--- config.mk ---
export PLATFORM = asap7
export DESIGN_NAME = host_loader
export DESIGN_NICKNAME = d
export VERILOG_FILES = /design/src/rtl/host_loader.sv
export SDC_FILE = /design/constraint.sdc
export NUM_CORES = 1
export LEC_CHECK = 0
export ABC_AREA = 1
export BUFFER_PORTS_ARGS = -buffer_cell BUFx2_ASAP7_75t_R
export CAP_MARGIN = 10
export CORE_ASPECT_RATIO = 1.1
export CORE_MARGIN = 1.2
export CORE_UTILIZATION = 50
export CORNER = BC
export DETAILED_ROUTE_END_ITERATION = 10
export HOLD_SLACK_MARGIN = 12.0
export PLACE_DENSITY = 0.73
export SLEW_MARGIN = 20
export SYNTH_ARGS = -nofsm -noshare
export SYNTH_HDL_FRONTEND = slang
export SYNTH_SLANG_ARGS = --single-unit
--- constraint.sdc ---
# times in ps, capacitances in fF
create_clock -name clk -period 764 [get_ports clk]
set_input_delay 152.8 -clock clk [delete_from_list [all_inputs] [get_ports clk]]
set_output_delay 152.8 -clock clk [all_outputs]
set_load 2 [all_outputs]
--- src/rtl/host_loader.sv ---
// Host-side command sequencer in front of the CPU external port.
// It parses header+payload frames and turns them into cache loads, readbacks and timed CPU runs.
module host_loader #(
  parameter int READ_LAT = 1
) (
  input  logic        clk,
  input  logic        reset,
  input  logic        s_valid,
  input  logic [31:0] s_data,
  output logic        s_ready,
  output logic        m_valid,
  output logic [31:0] m_data,
  input  logic        m_ready,
  output logic        cpu_reset,
  output logic [1:0]  cpu_cmd,
  output logic [31:0] cpu_addr,
  output logic [31:0] cpu_wdata,
  input  logic [31:0] cpu_rdata,
  output logic        busy,
  output logic        err
);

  typedef enum logic [2:0] {S_IDLE, S_WRITE, S_READ_WAIT, S_READ_OUT, S_RUN} state_t;

  localparam logic [1:0] CMD_REG  = 2'b00;
  localparam logic [1:0] CMD_IWR  = 2'b01;
  localparam logic [1:0] CMD_DRD  = 2'b10;
  localparam logic [1:0] CMD_DWR  = 2'b11;
  localparam int         LAT_W    = $clog2(READ_LAT + 2);

  state_t             r_state, w_state_nxt;
  logic [12:0]        r_cnt, w_cnt_nxt;
  logic [15:0]        r_addr, w_addr_nxt;
  logic               r_is_imem, w_is_imem_nxt;
  logic [LAT_W-1:0]   r_lat, w_lat_nxt;
  logic [28:0]        r_run, w_run_nxt;
  logic               r_cpu_reset, w_cpu_reset_nxt;
  logic [1:0]         r_cpu_cmd, w_cpu_cmd_nxt;
  logic [31:0]        r_cpu_addr, w_cpu_addr_nxt;
  logic [31:0]        r_cpu_wdata, w_cpu_wdata_nxt;
  logic               r_m_valid, w_m_valid_nxt;
  logic [31:0]        r_m_data, w_m_data_nxt;
  logic               r_busy, r_err, w_err_nxt;

  logic [2:0]  w_op;
  logic [12:0] w_cnt_hdr;
  logic [15:0] w_base;
  logic [28:0] w_cycles;
  logic        w_s_fire;
  logic [15:0] w_addr_inc;

  assign w_op      = s_data[31:29];
  assign w_cnt_hdr = s_data[28:16];
  assign w_base    = {s_data[15:2], 2'b00};
  assign w_cycles  = s_data[28:0];

  assign s_ready   = !reset && (r_state == S_IDLE || r_state == S_WRITE);
  assign w_s_fire  = s_valid && s_ready;

  // Register indices wrap mod 32, memory byte addresses wrap mod 2^16.
  assign w_addr_inc = (r_cpu_cmd == CMD_REG) ? {11'b0, r_addr[4:0] + 5'd1} : r_addr + 16'd4;

  // NOTE: every signal gets its default before the case, so no path leaves one unassigned (no latch).
  always_comb begin
    w_state_nxt     = r_state;
    w_cnt_nxt       = r_cnt;
    w_addr_nxt      = r_addr;
    w_is_imem_nxt   = r_is_imem;
    w_lat_nxt       = r_lat;
    w_run_nxt       = r_run;
    w_cpu_reset_nxt = 1'b1;
    w_cpu_cmd_nxt   = CMD_DRD;
    w_cpu_addr_nxt  = r_cpu_addr;
    w_cpu_wdata_nxt = r_cpu_wdata;
    w_m_valid_nxt   = r_m_valid;
    w_m_data_nxt    = r_m_data;
    w_err_nxt       = r_err;

    unique case (r_state)
      S_IDLE: begin
        if (w_s_fire) begin
          unique case (w_op)
            3'b001, 3'b011: if (w_cnt_hdr != 13'd0) begin
              w_state_nxt   = S_WRITE;
              w_cnt_nxt     = w_cnt_hdr;
              w_addr_nxt    = w_base;
              w_is_imem_nxt = (w_op == 3'b001);
            end
            3'b010: if (w_cnt_hdr != 13'd0) begin
              w_state_nxt    = S_READ_WAIT;
              w_cnt_nxt      = w_cnt_hdr;
              w_addr_nxt     = w_base;
              w_lat_nxt      = '0;
              w_cpu_addr_nxt = {16'b0, w_base};
            end
            3'b000: if (w_cnt_hdr != 13'd0) begin
              w_state_nxt    = S_READ_WAIT;
              w_cnt_nxt      = w_cnt_hdr;
              w_addr_nxt     = {11'b0, s_data[4:0]};
              w_lat_nxt      = '0;
              w_cpu_cmd_nxt  = CMD_REG;
              w_cpu_addr_nxt = {27'b0, s_data[4:0]};
            end
            3'b100: if (w_cycles != 29'd0) begin
              w_state_nxt     = S_RUN;
              w_run_nxt       = w_cycles;
              w_cpu_reset_nxt = 1'b0;
            end
            default: w_err_nxt = 1'b1;
          endcase
        end
      end
      S_WRITE: begin
        if (w_s_fire) begin
          w_cpu_cmd_nxt   = r_is_imem ? CMD_IWR : CMD_DWR;
          w_cpu_addr_nxt  = {16'b0, r_addr};
          w_cpu_wdata_nxt = s_data;
          w_addr_nxt      = r_addr + 16'd4;
          w_cnt_nxt       = r_cnt - 13'd1;
          if (r_cnt == 13'd1) w_state_nxt = S_IDLE;
        end
      end
      S_READ_WAIT: begin
        w_cpu_cmd_nxt = r_cpu_cmd;
        if (r_lat == LAT_W'(READ_LAT)) begin
          w_m_valid_nxt = 1'b1;
          w_m_data_nxt  = cpu_rdata;
          w_state_nxt   = S_READ_OUT;
        end else begin
          w_lat_nxt = r_lat + 1'b1;
        end
      end
      S_READ_OUT: begin
        w_cpu_cmd_nxt = r_cpu_cmd;
        if (m_ready) begin
          w_m_valid_nxt = 1'b0;
          if (r_cnt == 13'd1) begin
            w_state_nxt   = S_IDLE;
            w_cpu_cmd_nxt = CMD_DRD;
          end else begin
            w_cnt_nxt      = r_cnt - 13'd1;
            w_addr_nxt     = w_addr_inc;
            w_cpu_addr_nxt = {16'b0, w_addr_inc};
            w_lat_nxt      = '0;
            w_state_nxt    = S_READ_WAIT;
          end
        end
      end
      S_RUN: begin
        if (r_run == 29'd1) begin
          w_state_nxt = S_IDLE;
        end else begin
          w_cpu_reset_nxt = 1'b0;
          w_run_nxt       = r_run - 29'd1;
        end
      end
      default: w_state_nxt = S_IDLE;
    endcase
  end

  // NOTE: state is updated with non-blocking assignments so every register samples pre-edge values.
  always_ff @(posedge clk) begin
    if (reset) begin
      r_state     <= S_IDLE;
      r_cnt       <= '0;
      r_addr      <= '0;
      r_is_imem   <= 1'b0;
      r_lat       <= '0;
      r_run       <= '0;
      r_cpu_reset <= 1'b1;
      r_cpu_cmd   <= CMD_DRD;
      r_cpu_addr  <= '0;
      r_cpu_wdata <= '0;
      r_m_valid   <= 1'b0;
      r_m_data    <= '0;
      r_busy      <= 1'b0;
      r_err       <= 1'b0;
    end else begin
      r_state     <= w_state_nxt;
      r_cnt       <= w_cnt_nxt;
      r_addr      <= w_addr_nxt;
      r_is_imem   <= w_is_imem_nxt;
      r_lat       <= w_lat_nxt;
      r_run       <= w_run_nxt;
      r_cpu_reset <= w_cpu_reset_nxt;
      r_cpu_cmd   <= w_cpu_cmd_nxt;
      r_cpu_addr  <= w_cpu_addr_nxt;
      r_cpu_wdata <= w_cpu_wdata_nxt;
      r_m_valid   <= w_m_valid_nxt;
      r_m_data    <= w_m_data_nxt;
      r_busy      <= (w_state_nxt != S_IDLE);
      r_err       <= w_err_nxt;
    end
  end

  assign cpu_reset = r_cpu_reset;
  assign cpu_cmd   = r_cpu_cmd;
  assign cpu_addr  = r_cpu_addr;
  assign cpu_wdata = r_cpu_wdata;
  assign m_valid   = r_m_valid;
  assign m_data    = r_m_data;
  assign busy      = r_busy;
  assign err       = r_err;

endmodule

--- asap7_excerpts/config.mk ---
# From asap7/config.mk (excerpt)
# The design's config.mk overrides what is set with ?=.
export DONT_USE_CELLS          = *x1p*_ASAP7* *xp*_ASAP7*
export DONT_USE_CELLS          += SDF* ICG*
export MIN_ROUTING_LAYER       ?= M2
export MIN_CLK_ROUTING_LAYER   ?= M4
export MAX_ROUTING_LAYER       ?= M7
--- asap7_excerpts/tech.lef ---
# From asap7/lef/asap7_tech_1x_201209.lef (excerpt)
LAYER M2
  TYPE ROUTING ;
  DIRECTION HORIZONTAL ;
  WIDTH 0.018 ;
  PITCH 0.045 0.036 ;
END M2
LAYER M3
  TYPE ROUTING ;
  DIRECTION VERTICAL ;
  PITCH 0.036 ;
  WIDTH 0.018 ;
END M3
LAYER M4
  TYPE ROUTING ;
  DIRECTION HORIZONTAL ;
  PITCH 0.048 ;
  WIDTH 0.024 ;
END M4
LAYER M5
  TYPE ROUTING ;
  DIRECTION VERTICAL ;
  PITCH 0.048 ;
  WIDTH 0.024 ;
END M5
LAYER M6
  TYPE ROUTING ;
  DIRECTION HORIZONTAL ;
  PITCH 0.064 ;
  WIDTH 0.032 ;
END M6
LAYER M7
  TYPE ROUTING ;
  DIRECTION VERTICAL ;
  PITCH 0.064 ;
  WIDTH 0.032 ;
  TYPE ROUTING ;
  DIRECTION VERTICAL ;
END M7
# From asap7/lef/asap7sc7p5t_28_R_1x_220121a.lef (excerpt)
SITE asap7sc7p5t
  CLASS CORE ;
  SIZE 0.054 BY 0.270 ;
END asap7sc7p5t
--- asap7_excerpts/setRC.tcl ---
# From asap7/setRC.tcl (excerpt)
# kohm/um and fF/um, for estimates until the routed wires are extracted.
set_layer_rc -layer M2 -resistance 4.62311E-02 -capacitance 1.84542E-01
set_layer_rc -layer M3 -resistance 3.63251E-02 -capacitance 1.53955E-01
set_layer_rc -layer M4 -resistance 2.03083E-02 -capacitance 1.89434E-01
set_layer_rc -layer M5 -resistance 1.93005E-02 -capacitance 1.71593E-01
set_layer_rc -layer M6 -resistance 1.18619E-02 -capacitance 1.76146E-01
set_layer_rc -layer M7 -resistance 1.25311E-02 -capacitance 1.47030E-01
set_wire_rc -signal -resistance 3.23151E-02 -capacitance 1.73323E-01
set_wire_rc -clock -resistance 5.13971E-02 -capacitance 1.44549E-01
--- asap7_excerpts/cells.lib ---
/* Parts of the Liberty data used for synthesis and timing (excerpt, values as in the source).
   Cells: for some kinds of gate, the type with the most total area after synthesis of the first
   run. It also covers part of the worst setup path after synthesis of the first run. Delay tables
   are given for some arcs of that path, cut to the rows and columns near its slews and loads.
   Further tables are examples, with their first few index points only. All files have the units and
   conditions of the first. Everything else is left out. */
/* asap7/lib/NLDM/asap7sc7p5t_INVBUF_RVT_FF_nldm_220122.lib.gz */
library (asap7sc7p5t_INVBUF_RVT_FF_nldm_211120) {
  delay_model : table_lookup;
  capacitive_load_unit (1,ff);
  leakage_power_unit : "1pW";
  time_unit : "1ps";
  voltage_unit : "1V";
  nom_temperature : 0;
  nom_voltage : 0.77;
  operating_conditions (PVT_0P77V_0C) {
    process : 1;
    temperature : 0;
    voltage : 0.77;
  }
  lu_table_template (delay_template_7x7_x1) {
    variable_1 : input_net_transition;
    variable_2 : total_output_net_capacitance;
  }
  cell (BUFx2_ASAP7_75t_R) {
    area : 0.0729;
    pin (Y) {
      direction : output;
      function : "A";
      timing () {
        related_pin : "A";
        timing_sense : positive_unate;
        timing_type : combinational;
        cell_rise (delay_template_7x7_x1) {
          index_1 ("5, 10, 20");
          index_2 ("5.76, 11.52, 23.04");
          values ( \
            "19.2469, 27.0069, 42.2618", \
            "20.7855, 28.5441, 43.7948", \
            "23.4934, 31.2509, 46.5124" \
          );
        }
      }
    }
    pin (A) {
      direction : input;
      capacitance : 0.577042;
      rise_capacitance : 0.577042;
      fall_capacitance : 0.576706;
    }
  }
  cell (BUFx4f_ASAP7_75t_R) {
    area : 0.11664;
    pin (Y) {
      direction : output;
      function : "A";
      timing () {
        related_pin : "A";
        timing_sense : positive_unate;
        timing_type : combinational;
        cell_rise (delay_template_7x7_x1) {
          index_1 ("10, 20");
          index_2 ("5.76, 11.52, 23.04");
          values ( \
            "16.171, 20.2855, 28.1012", \
            "18.815, 22.9114, 30.6994" \
          );
        }
      }
    }
    pin (A) {
      direction : input;
      capacitance : 1.08995;
      rise_capacitance : 1.08995;
      fall_capacitance : 1.08939;
    }
  }
  cell (INVx1_ASAP7_75t_R) {
    area : 0.04374;
    pin (Y) {
      direction : output;
      function : "!A";
      timing () {
        related_pin : "A";
        timing_sense : negative_unate;
        timing_type : combinational;
        cell_rise (delay_template_7x7_x1) {
          index_1 ("5, 10");
          index_2 ("2.88, 5.76, 11.52");
          values ( \
            "10.9386, 18.4988, 33.611", \
            "12.5882, 20.1878, 35.2695" \
          );
        }
      }
    }
    pin (A) {
      direction : input;
      capacitance : 0.683716;
      rise_capacitance : 0.683678;
      fall_capacitance : 0.683716;
    }
  }
}
/* asap7/lib/NLDM/asap7sc7p5t_OA_RVT_FF_nldm_211120.lib.gz */
library (asap7sc7p5t_OA_RVT_FF_nldm_211120) {
  cell (OA21x2_ASAP7_75t_R) {
    area : 0.10206;
    leakage_power () {
      value : 118.393;
    }
    pin (Y) {
      direction : output;
      function : "(A1 * B) + (A2 * B)";
    }
    pin (A1) {
      direction : input;
      capacitance : 0.618357;
      rise_capacitance : 0.61012;
      fall_capacitance : 0.618357;
    }
    pin (A2) {
      direction : input;
      capacitance : 0.64849;
      rise_capacitance : 0.64849;
      fall_capacitance : 0.648421;
    }
    pin (B) {
      direction : input;
      capacitance : 0.636321;
      rise_capacitance : 0.636321;
      fall_capacitance : 0.629252;
    }
  }
}
/* asap7/lib/NLDM/asap7sc7p5t_SIMPLE_RVT_FF_nldm_211120.lib.gz */
library (asap7sc7p5t_SIMPLE_RVT_FF_nldm_250407) {
  lu_table_template (delay_template_7x7) {
    variable_1 : input_net_transition;
    variable_2 : total_output_net_capacitance;
  }
  power_lut_template (power_template_7x7) {
    variable_1 : input_transition_time;
    variable_2 : total_output_net_capacitance;
  }
  cell (AND3x1_ASAP7_75t_R) {
    area : 0.08748;
    pin (Y) {
      direction : output;
      function : "(A * B * C)";
      timing () {
        related_pin : "A";
        timing_sense : positive_unate;
        timing_type : combinational;
        cell_rise (delay_template_7x7) {
          index_1 ("20, 40");
          index_2 ("0.72, 1.44, 2.88");
          values ( \
            "19.8466, 22.4517, 26.9087", \
            "23.2598, 25.891, 30.4629" \
          );
        }
      }
    }
    pin (A) {
      direction : input;
      capacitance : 0.653322;
      rise_capacitance : 0.652422;
      fall_capacitance : 0.653322;
    }
    pin (B) {
      direction : input;
      capacitance : 0.612447;
      rise_capacitance : 0.612447;
      fall_capacitance : 0.601276;
    }
    pin (C) {
      direction : input;
      capacitance : 0.645417;
      rise_capacitance : 0.645417;
      fall_capacitance : 0.633478;
    }
  }
  cell (NAND2x1_ASAP7_75t_R) {
    area : 0.08748;
    cell_leakage_power : 73.0228;
    leakage_power () {
      value : 73.0228;
    }
    pin (Y) {
      direction : output;
      function : "(!A) + (!B)";
      internal_power () {
        related_pin : "B";
        rise_power (power_template_7x7) {
          index_1 ("5, 10");
          index_2 ("0.72, 1.44");
          values ( \
            "0.258992, 0.283162", \
            "0.236216, 0.257186" \
          );
        }
      }
    }
    pin (A) {
      direction : input;
      capacitance : 1.07898;
      rise_capacitance : 1.07898;
      fall_capacitance : 1.04531;
    }
    pin (B) {
      direction : input;
      capacitance : 1.08055;
      rise_capacitance : 1.07894;
      fall_capacitance : 1.08055;
    }
  }
  cell (NOR2x1_ASAP7_75t_R) {
    area : 0.08748;
    cell_leakage_power : 45.8729;
    leakage_power () {
      value : 45.8729;
    }
    pin (Y) {
      direction : output;
      function : "(!A * !B)";
    }
    pin (A) {
      direction : input;
      capacitance : 1.08944;
      rise_capacitance : 1.05275;
      fall_capacitance : 1.08944;
    }
    pin (B) {
      direction : input;
      capacitance : 1.10419;
      rise_capacitance : 1.10419;
      fall_capacitance : 1.10223;
    }
  }
}
/* asap7/lib/NLDM/asap7sc7p5t_SEQ_RVT_FF_nldm_220123.lib */
library (asap7sc7p5t_SEQ_RVT_FF_nldm_220123) {
  power_lut_template (passive_power_template_7x1) {
    variable_1 : input_transition_time;
  }
  cell (DFFHQNx1_ASAP7_75t_R) {
    area : 0.2916;
    leakage_power () {
      value : 150.698;
    }
    pin (QN) {
      direction : output;
      function : "IQN";
    }
    pin (CLK) {
      direction : input;
      capacitance : 0.52201;
      rise_capacitance : 0.517449;
      fall_capacitance : 0.52201;
      internal_power () {
        when : "(!D * !QN)";
        fall_power (passive_power_template_7x1) {
          index_1 ("5, 10");
          values ( \
            "0.729938, 0.724046" \
          );
        }
      }
    }
    pin (D) {
      direction : input;
      capacitance : 0.62135;
      rise_capacitance : 0.62135;
      fall_capacitance : 0.619256;
    }
    ff (IQN,IQNN) {
      clocked_on : "CLK";
      next_state : "!D";
    }
  }
}
==> Use of the excerpt's cells after synthesis of the first run <==
{ "synth_cells_by_type": {"columns": ["lib_cell", "n", "area_um2"], "rows": [
  ["DFFHQNx1", 150, 43.740],
  ["NAND2x1", 143, 12.510],
  ["OA21x2", 91, 9.287],
  ["NOR2x1", 103, 9.010],
  ["INVx1", 163, 7.130],
  ["BUFx2", 61, 4.447],
  ["AND3x1", 30, 2.624],
  ["BUFx4f", 3, 0.350],
  ["types not in the excerpt (34)", 376, 44.396],
  ["total", 1120, 133.494]
]} }

==> Cell delays on the worst setup path before layout of the first run <==
OpenSTA, ideal clock, no wires.
{ "synth_path_start": {"kind": "input-to-output", "port_arrival_ps": 152.8} }
{ "synth_arcs": {"columns": ["lib_cell", "pins", "edges", "input_transition_ps", "fanout", "output_load_fF", "arc_delay_ps", "t_out_ps"], "rows": [
  ["INVx1", "A to Y", "fall to rise", 0.0, 4, 2.98, 9.5, 162.3],
  ["BUFx4f", "A to Y", "rise to rise", 18.7, 10, 7.41, 19.6, 182.0],
  ["BUFx2", "A to Y", "rise to rise", 14.4, 10, 12.25, 30.7, 212.7],
  ["AND3x1", "A to Y", "rise to rise", 39.1, 1, 2.00, 27.5, 240.2]
]} }
{ "synth_path_end": {"arrival_ps": 240.2, "required_time_ps": 611.2, "path_slack_ps": 371.0} }

==> results of run 1 <==
registers in the layout (all words and copies together), names as in the netlist:
register,cells
m_data,32
cpu_reset,1
m_valid,1
r_lat,2
cpu_addr,16
err,1
busy,1
r_cnt,13
r_run,29
cpu_cmd,2
cpu_wdata,32
r_is_imem,1
r_addr,16
r_state,3
per-stage QoR:
| stage | utilization, % | hold slack [ps] | std cells | instance area, µm² |
|---|---|---|---|---|
| after floorplan | - | 36.1 | 1135 | 134 |
| after global placement | 55.1 | 36.9 | 1339 | 143 |
| after detailed placement | 55.1 | 37.4 | 1339 | 143 |
| after CTS | 57.4 | 37.9 | 1370 | 149 |
| after global routing | 57.4 | 39.6 | 1370 | 149 |
| final | 57.4 | 38.3 | 1370 | 149 |
worst max-delay path, stage by stage:
cell and delay, ps:
BUFx2 69, INVx2 24, BUFx6f 39, AND3x1 29
BUFx2 16
worst max path at each step:
stage / startpoint / end / slack [ps] / depth (start not counted)
floorplan: reset / s_ready / 371 / 4
global placement: reset / r_run[19] / 244 / 10
detailed placement: reset / r_run[19] / 241 / 10
CTS: reset / s_ready / 254 / 5
global route: reset / s_ready / 244 / 5
finish: reset / s_ready / 253 / 5
cells by family after synthesis:
| kind of cell | after synthesis | synth area share [%] |
|---|---|---|
| and+or+nand+nor | 359 | 25.3 |
| AOI/OAI and AO/OA | 348 | 29.1 |
| buffers and inverters | 243 | 10.5 |
| DFF | 150 | 32.8 |
| xor gates and xnor gates | 19 | 2.28 |
| other | 1 | 0.0328 |
report_power, final:
group	total, mW	switching (mW)	internal, mW
registers	0.327	0.0121	0.315
clock network	0.328	0.120	0.208
logic	0.168	0.0975	0.0706
total	0.823	0.229	0.593
routing by layer:
layer  track usage (%)  routed length (µm)  vias up
M4                2.75                 278      161
M1                   -                   -     3874
M3                19.7                1390      597
M7                   0                   0        -
M5                4.43                 196        0
M2                22.7                1070     5212
M6                   0                   0        0
cell type report:
class                      instances  area, µm²
fill                            1434        111
timing repair buffer             156       11.5
multi-input combinational        726       75.8
tap                              124       3.62
clock buffer                      28       5.67
clock inverter                     3      0.219
inverter                         167       7.76
tie                               16      0.700
sequential                       150       43.7
Yosys cell counts (all sizes together):
| cell | count |
|---|---|
| AND2 | 31 |
| AND3 | 30 |
| AND4 | 7 |
| AO21 | 58 |
| AO22 | 5 |
| AO221 | 1 |
| AO32 | 11 |
| AOI21 | 68 |
| AOI211 | 8 |
| AOI22 | 2 |
| AOI221 | 1 |
| BUF | 76 |
| CKINVDC | 1 |
| DFFHQN | 150 |
| INV | 166 |
| NAND2 | 147 |
| NAND3 | 16 |
| NOR2 | 107 |
| NOR3 | 3 |
| OA21 | 91 |
| OA211 | 34 |
| OA22 | 4 |
| OAI21 | 48 |
| OAI22 | 17 |
| OR2 | 3 |
| OR3 | 2 |
| OR4 | 12 |
| OR5 | 1 |
| TIELO | 1 |
| XNOR2 | 3 |
| XOR2 | 16 |
==> results.cfg, run 1 <==
[yosys]
synth_top_area_cell = DFFHQNx1
synthCells = 1120
synth_warnings = 1
ys_seq_area_share_pct = 32.8
synth_cell_types = 42
ys_top_cells_by_area = DFFHQNx1, NAND2x1, OA21x2
syn_avg_cell_area_um2 = 0.119
syn_area_um2 = 133
synth_top_area_share_pct = 32.8
synth-seq-cells = 150

[floorplanning]
fp.coreArea_um2 = 259
fp.dieArea_um2 = 351
row_count = 62
pin_count = 171
die_y_um = 19.5
initial_core_util_pct = 51.5
fp.dieW_um = 18.0

[route]
routedWlPerCell_um = 2.15
post-route-drc-count = 0
drt-pass1-iter-count = 4
route.antenna.remaining_nets = 0
wl_um = 2940
vias = 9844
detail_route.iter0.violations = 163
via_per_inst = 7.19

[final_layout]
layout-drive-gt1-share_pct = 31.1
nets = 1302
area_delta_synth_final_pct = 11.6
final_cell_mix = INVx1, BUFx2, DFFHQNx1
insertedDiodeCount = 0
layout_commonest_cell = INVx1

[power_and_ir_drop]
powerDensity_mw_per_mm2 = 5530
leakagePower_nw = 95.5
power.total_mw = 0.823
vdd_ir_drop_max_v = 0.00260

[critical_path]
startpoint_type = input port
rr_startpoint = r_state[2]
rrSetupSlack_ps = 336
r2r_end = r_run[1]
cp_max_fo = 84
critPathKind = in2out
cp.arrival_ps = 358
endpoint_kind = primary output
reg2reg_depth = 7
cp_data_required_time_ps = 611

[clock_network]
cts_root_buf = BUFx4
post_cts_resized = 0
cts_htree_levels = 4
cts_hold_buf = 0
cts_tree = done
clock_latency_ps = 65
clock_path_buffers = 2
numCtsBuffers = 17
clk_pin_slew_worst_paths_ps = 12
cts.sinks = 150
cts_setup_buffers = 0

[global_route]
gr-usage-all-layers_pct = 10.1
grt_pass1_vias = 9052
grt_max_degree = 85
grt_first_pass_wirelength_um = 4590
grt_overflow = 0

[place]
port_buffers = 154
place.gp.congestion = 0.581
dpl.hpwl_um = 2150
place_ws_ps = 241

[sta]
final.setup_skew_ps = 5.58
slew_headroom_pct = 27.3
setup_ws_ps = 253
tightest_slew_ps = 233
tns_ps = 0
fmax_ghz = 1.96
min_period_over_period_pct = 66.9
rsz0062_at_grt = false
setup_viol = 0
period_minus_slack_ps = 511
slew_viol_final = 0
hold_viol_final = 0

[outcome]
status = finished clean

[min_path]
whs_path_depth = 1
hold_class = reg2reg
min_to = r_run[17]
hold_path.startpoint = r_run[17]

[flow_run]
drv_cap = 0
(Power assumes the default switching activity.)
==> inputs of run 2 (changes only) <==
PLACE_DENSITY = 0.76   (was 0.73)
clock period = 441 ps   (was 764 ps; I/O delays follow)
==> results.cfg, run 2 (synthesis gave the netlist of run 1 again) <==
[power_and_ir_drop]
leakagePower_nw = 97.9
power.total_mw = 1.52
powerDensity_mw_per_mm2 = 10100
vdd_ir_drop_max_v = 0.00463

[sta]
period_minus_slack_ps = 340
slew_viol_final = 0
tns_ps = 0
tightest_slew_ps = 228
setup_ws_ps = 101
fmax_ghz = 2.94
final.setup_skew_ps = 4.52
hold_viol_final = 0
slew_headroom_pct = 28.7
rsz0062_at_grt = false
setup_viol = 0
min_period_over_period_pct = 77.1

[clock_network]
clk_pin_slew_worst_paths_ps = 13
cts_setup_buffers = 0
numCtsBuffers = 17
cts_hold_buf = 0
clock_path_buffers = 2
post_cts_resized = 0
cts_htree_levels = 4
cts.sinks = 150
cts_tree = done
cts_root_buf = BUFx4
clock_latency_ps = 64

[floorplanning]
fp.coreArea_um2 = 259
row_count = 62
die_y_um = 19.5
pin_count = 171
initial_core_util_pct = 51.5
fp.dieW_um = 18.0
fp.dieArea_um2 = 351

[critical_path]
cp_cell_sequence = INVx2 > NOR2x1 > BUFx3 > AOI21x1 > NOR2x1 > NAND2x1 > NOR2x1 > BUFx3 > AO21x1 > AOI21x1
critPathKind = reg2reg
worst_path_dominant_cell_family = buffers and inverters
endpoint_kind = register
rr_startpoint = r_state[2]
cp_slowest_cell = DFFHQNx1
startpoint_type = register
path_buf_inv = 3
cp.arrival_ps = 388
reg2reg_depth = 10
r2r_end = r_addr[0]
cp_max_fo = 15
cp_common_cell = NOR2x1
cp_data_required_time_ps = 489
rrSetupSlack_ps = 101
slowest_delay_ps = 73

[route]
vias = 9934
post-route-drc-count = 0
drt-pass1-iter-count = 4
via_per_inst = 7.20
routedWlPerCell_um = 2.21
detail_route.iter0.violations = 204
route.antenna.remaining_nets = 0
wl_um = 3040

[place]
place_ws_ps = 99.2
dpl.hpwl_um = 2250
port_buffers = 154
place.gp.congestion = 0.594
place_area_um2 = 144

[global_route]
grt_max_degree = 85
gr-usage-all-layers_pct = 10.5
grt_first_pass_wirelength_um = 4760
grt_pass1_vias = 9177
grt_overflow = 0

[min_path]
whs_path_depth = 1
hold_class = reg2reg
hold_path.startpoint = r_run[9]
min_to = r_run[9]

[final_layout]
nets = 1311
finalInstanceArea_um2 = 151
final_cell_mix = INVx1, BUFx2, DFFHQNx1
area_delta_synth_final_pct = 13.1
insertedDiodeCount = 0
layout-drive-gt1-share_pct = 31.7
layout_commonest_cell = INVx1

[flow_run]
drv_cap = 0

[outcome]
status = finished clean
run 2: area by class of cell:
class                      count  area, µm²
clock buffer                  29       6.84
sequential                   150       43.7
tie                           16      0.700
timing repair buffer         165       12.2
fill                        1381        109
tap                          124       3.62
clock inverter                 3      0.277
multi-input combinational    726       75.8
inverter                     167       7.76
run 2: through the flow:
| stage | cells | hold WS (ps) | util (%) |
|---|---|---|---|
| after floorplan | 1135 | 36.1 | - |
| after global placement | 1348 | 36.8 | 55.4 |
| after detailed placement | 1348 | 37.4 | 55.4 |
| after CTS | 1380 | 37.2 | 58.2 |
| after global routing | 1380 | 35.5 | 58.2 |
| final | 1380 | 37.7 | 58.2 |
run 2: worst max path at each step:
stage,cells past startpoint,end,start,slack (ps)
after detailed placement,10,busy,reset,99
after global routing,10,r_addr[0],r_state[2],92
after CTS,10,r_addr[0],r_state[2],110
after global placement,9,r_run[15],reset,113
final,10,r_addr[0],r_state[2],101
after floorplan,10,r_run[6],reset,149
run 2: power by group:
part           internal (mW)  switching [mW]
Clock                  0.446           0.219
Sequential             0.545          0.0213
Combinational          0.121           0.172
Total                   1.11           0.412
run 2: per-layer routing:
layer	vias to the layer above	track usage, %	routed length (µm)
M1	3893	-	-
M2	5265	23.4	1060
M3	605	21.0	1500
M4	171	2.64	312
M5	0	4.06	180
M6	0	0	0
M7	-	0	0
==> inputs of run 3 (changes only) <==
clock period = 288 ps   (was 441 ps; I/O delays follow)
==> results.cfg, run 3 (synthesis gave the netlist of run 1 again) <==
[final_layout]
nets = 1358
area_delta_synth_final_pct = 14.9
nFillCells = 1390
finalInstanceArea_um2 = 153
fin_cells = 1427
layout_commonest_cell = BUFx2
ff_latch_area_um2 = 43.7
final_cell_mix = BUFx2, INVx1, DFFHQNx1
layout-drive-gt1-share_pct = 34.2
multi_input_area_um2 = 75.8
insertedDiodeCount = 0
utilization_pct = 59.1

[global_route]
gr-usage-all-layers_pct = 10.3
grt_max_degree = 85
grt_pass1_vias = 9357
grt_overflow = 0
grt_first_pass_wirelength_um = 4680

[floorplanning]
pin_count = 171
fp.dieArea_um2 = 351
initial_core_util_pct = 51.5
fp.dieW_um = 18.0
row_count = 62
fp.coreArea_um2 = 259
die_y_um = 19.5

[route]
routedWlPerCell_um = 2.10
drt-pass1-iter-count = 4
via_per_inst = 7.18
top_layer = M5
wl_um = 3000
routed-wl-m3_um = 1500
drt-m2-wl_um = 1040
detail_route.iter0.violations = 207
post-route-drc-count = 0
route.antenna.remaining_nets = 0
dr_wl_m4_um = 281
vias = 10242

[min_path]
min_to = cpu_wdata[25]
whs_path_depth = 2
hold_path.startpoint = s_data[25]
hold_class = in2reg

[sta]
hold_ws_ps = 17.8
setup_ws_ps = 16.0
min_period_over_period_pct = 94.4
tns_ps = 0
fmax_ghz = 3.68
hold_viol_final = 0
final.setup_skew_ps = 4.73
slew_headroom_pct = 57.2
tightest_slew_ps = 137
setup_viol = 0
rsz0062_at_grt = false
period_minus_slack_ps = 272
slew_viol_final = 0

[outcome]
status = finished clean

[place]
place_area_um2 = 145
dp.cells = 1362
place_ws_ps = 16.1
port_buffers = 154
dpl.hpwl_um = 2220
place.gp.congestion = 0.582

[power_and_ir_drop]
vdd_ir_drop_max_v = 0.00564
powerDensity_mw_per_mm2 = 14200
power.total_mw = 2.17
leakagePower_nw = 99.9

[clock_network]
clock_latency_ps = 64
post_cts_resized = 0
clock_path_buffers = 2
cts_htree_levels = 4
cts.sinks = 150
cts_setup_buffers = 0
numCtsBuffers = 17
clk_pin_slew_worst_paths_ps = 12
cts_hold_buf = 33
cts_root_buf = BUFx4
cts_tree = done

[critical_path]
reg2reg_depth = 8
cp_max_fo = 19
endpoint_kind = register
cp.arrival_ps = 321
rr_startpoint = r_state[0]
startpoint = r_state[0]
cp_data_required_time_ps = 337
rrSetupSlack_ps = 16
startpoint_type = register
r2r_end = r_cnt[8]
critPathKind = reg2reg

[flow_run]
drv_cap = 0
==> run 3: cell count changes in the layout (fill, tap and decap cells not counted) <==
cell	change
INVx3	+2
BUFx24	-4
BUFx4f	-1
INVx6	+1
INVx5	+1
BUFx6f	+4
BUFx2	+34
BUFx3	+10
==> run 3: metal layers <==
metal | track usage, % | vias to the layer above
M7 | 0 | -
M6 | 0 | 0
M5 | 4.22 | 0
M4 | 2.59 | 163
M3 | 20.8 | 613
M2 | 22.8 | 5479
M1 | - | 3987
==> run 3: layout make-up <==
type | count | share of cell area [%]
Clock buffer | 25 | 3.29
Clock inverter | 7 | 0.418
Inverter | 167 | 5.06
Multi-Input combinational cell | 726 | 49.4
Sequential cell | 150 | 28.5
Tap cell | 124 | 2.36
Tie cell | 16 | 0.456
Timing Repair Buffer | 212 | 10.5
==> run 3: how the worst max path moves through the flow <==
stage / endpoint / slack, ps / depth (start not counted)
6_report: r_cnt[8] / 16 / 8
3_3_place_gp: busy / 15 / 10
3_5_place_dp: busy / 16 / 10
5_1_grt: r_cnt[8] / 4 / 8
2_1_floorplan: r_run[6] / 26 / 10
4_1_cts: cpu_addr[9] / 20 / 9
==> run 3: where the power goes <==
part / internal (mW) / switching [mW] / total, mW / leakage [nW]
clock: 0.504 / 0.337 / 0.841 / 5.28
sequential: 0.834 / 0.0317 / 0.866 / 24.6
combinational: 0.197 / 0.266 / 0.463 / 70.0
total: 1.54 / 0.634 / 2.17 / 99.9
==> run 3: worst max-delay path, cell delays in order, from the launching register on <==
cell	delay [ps]
DFFHQNx1	57
INVx1	33
AND3x1	44
AOI21x1	24
NAND2x1	23
NOR2x1	15
BUFx6f	23
AO21x1	22
AOI21x1	9
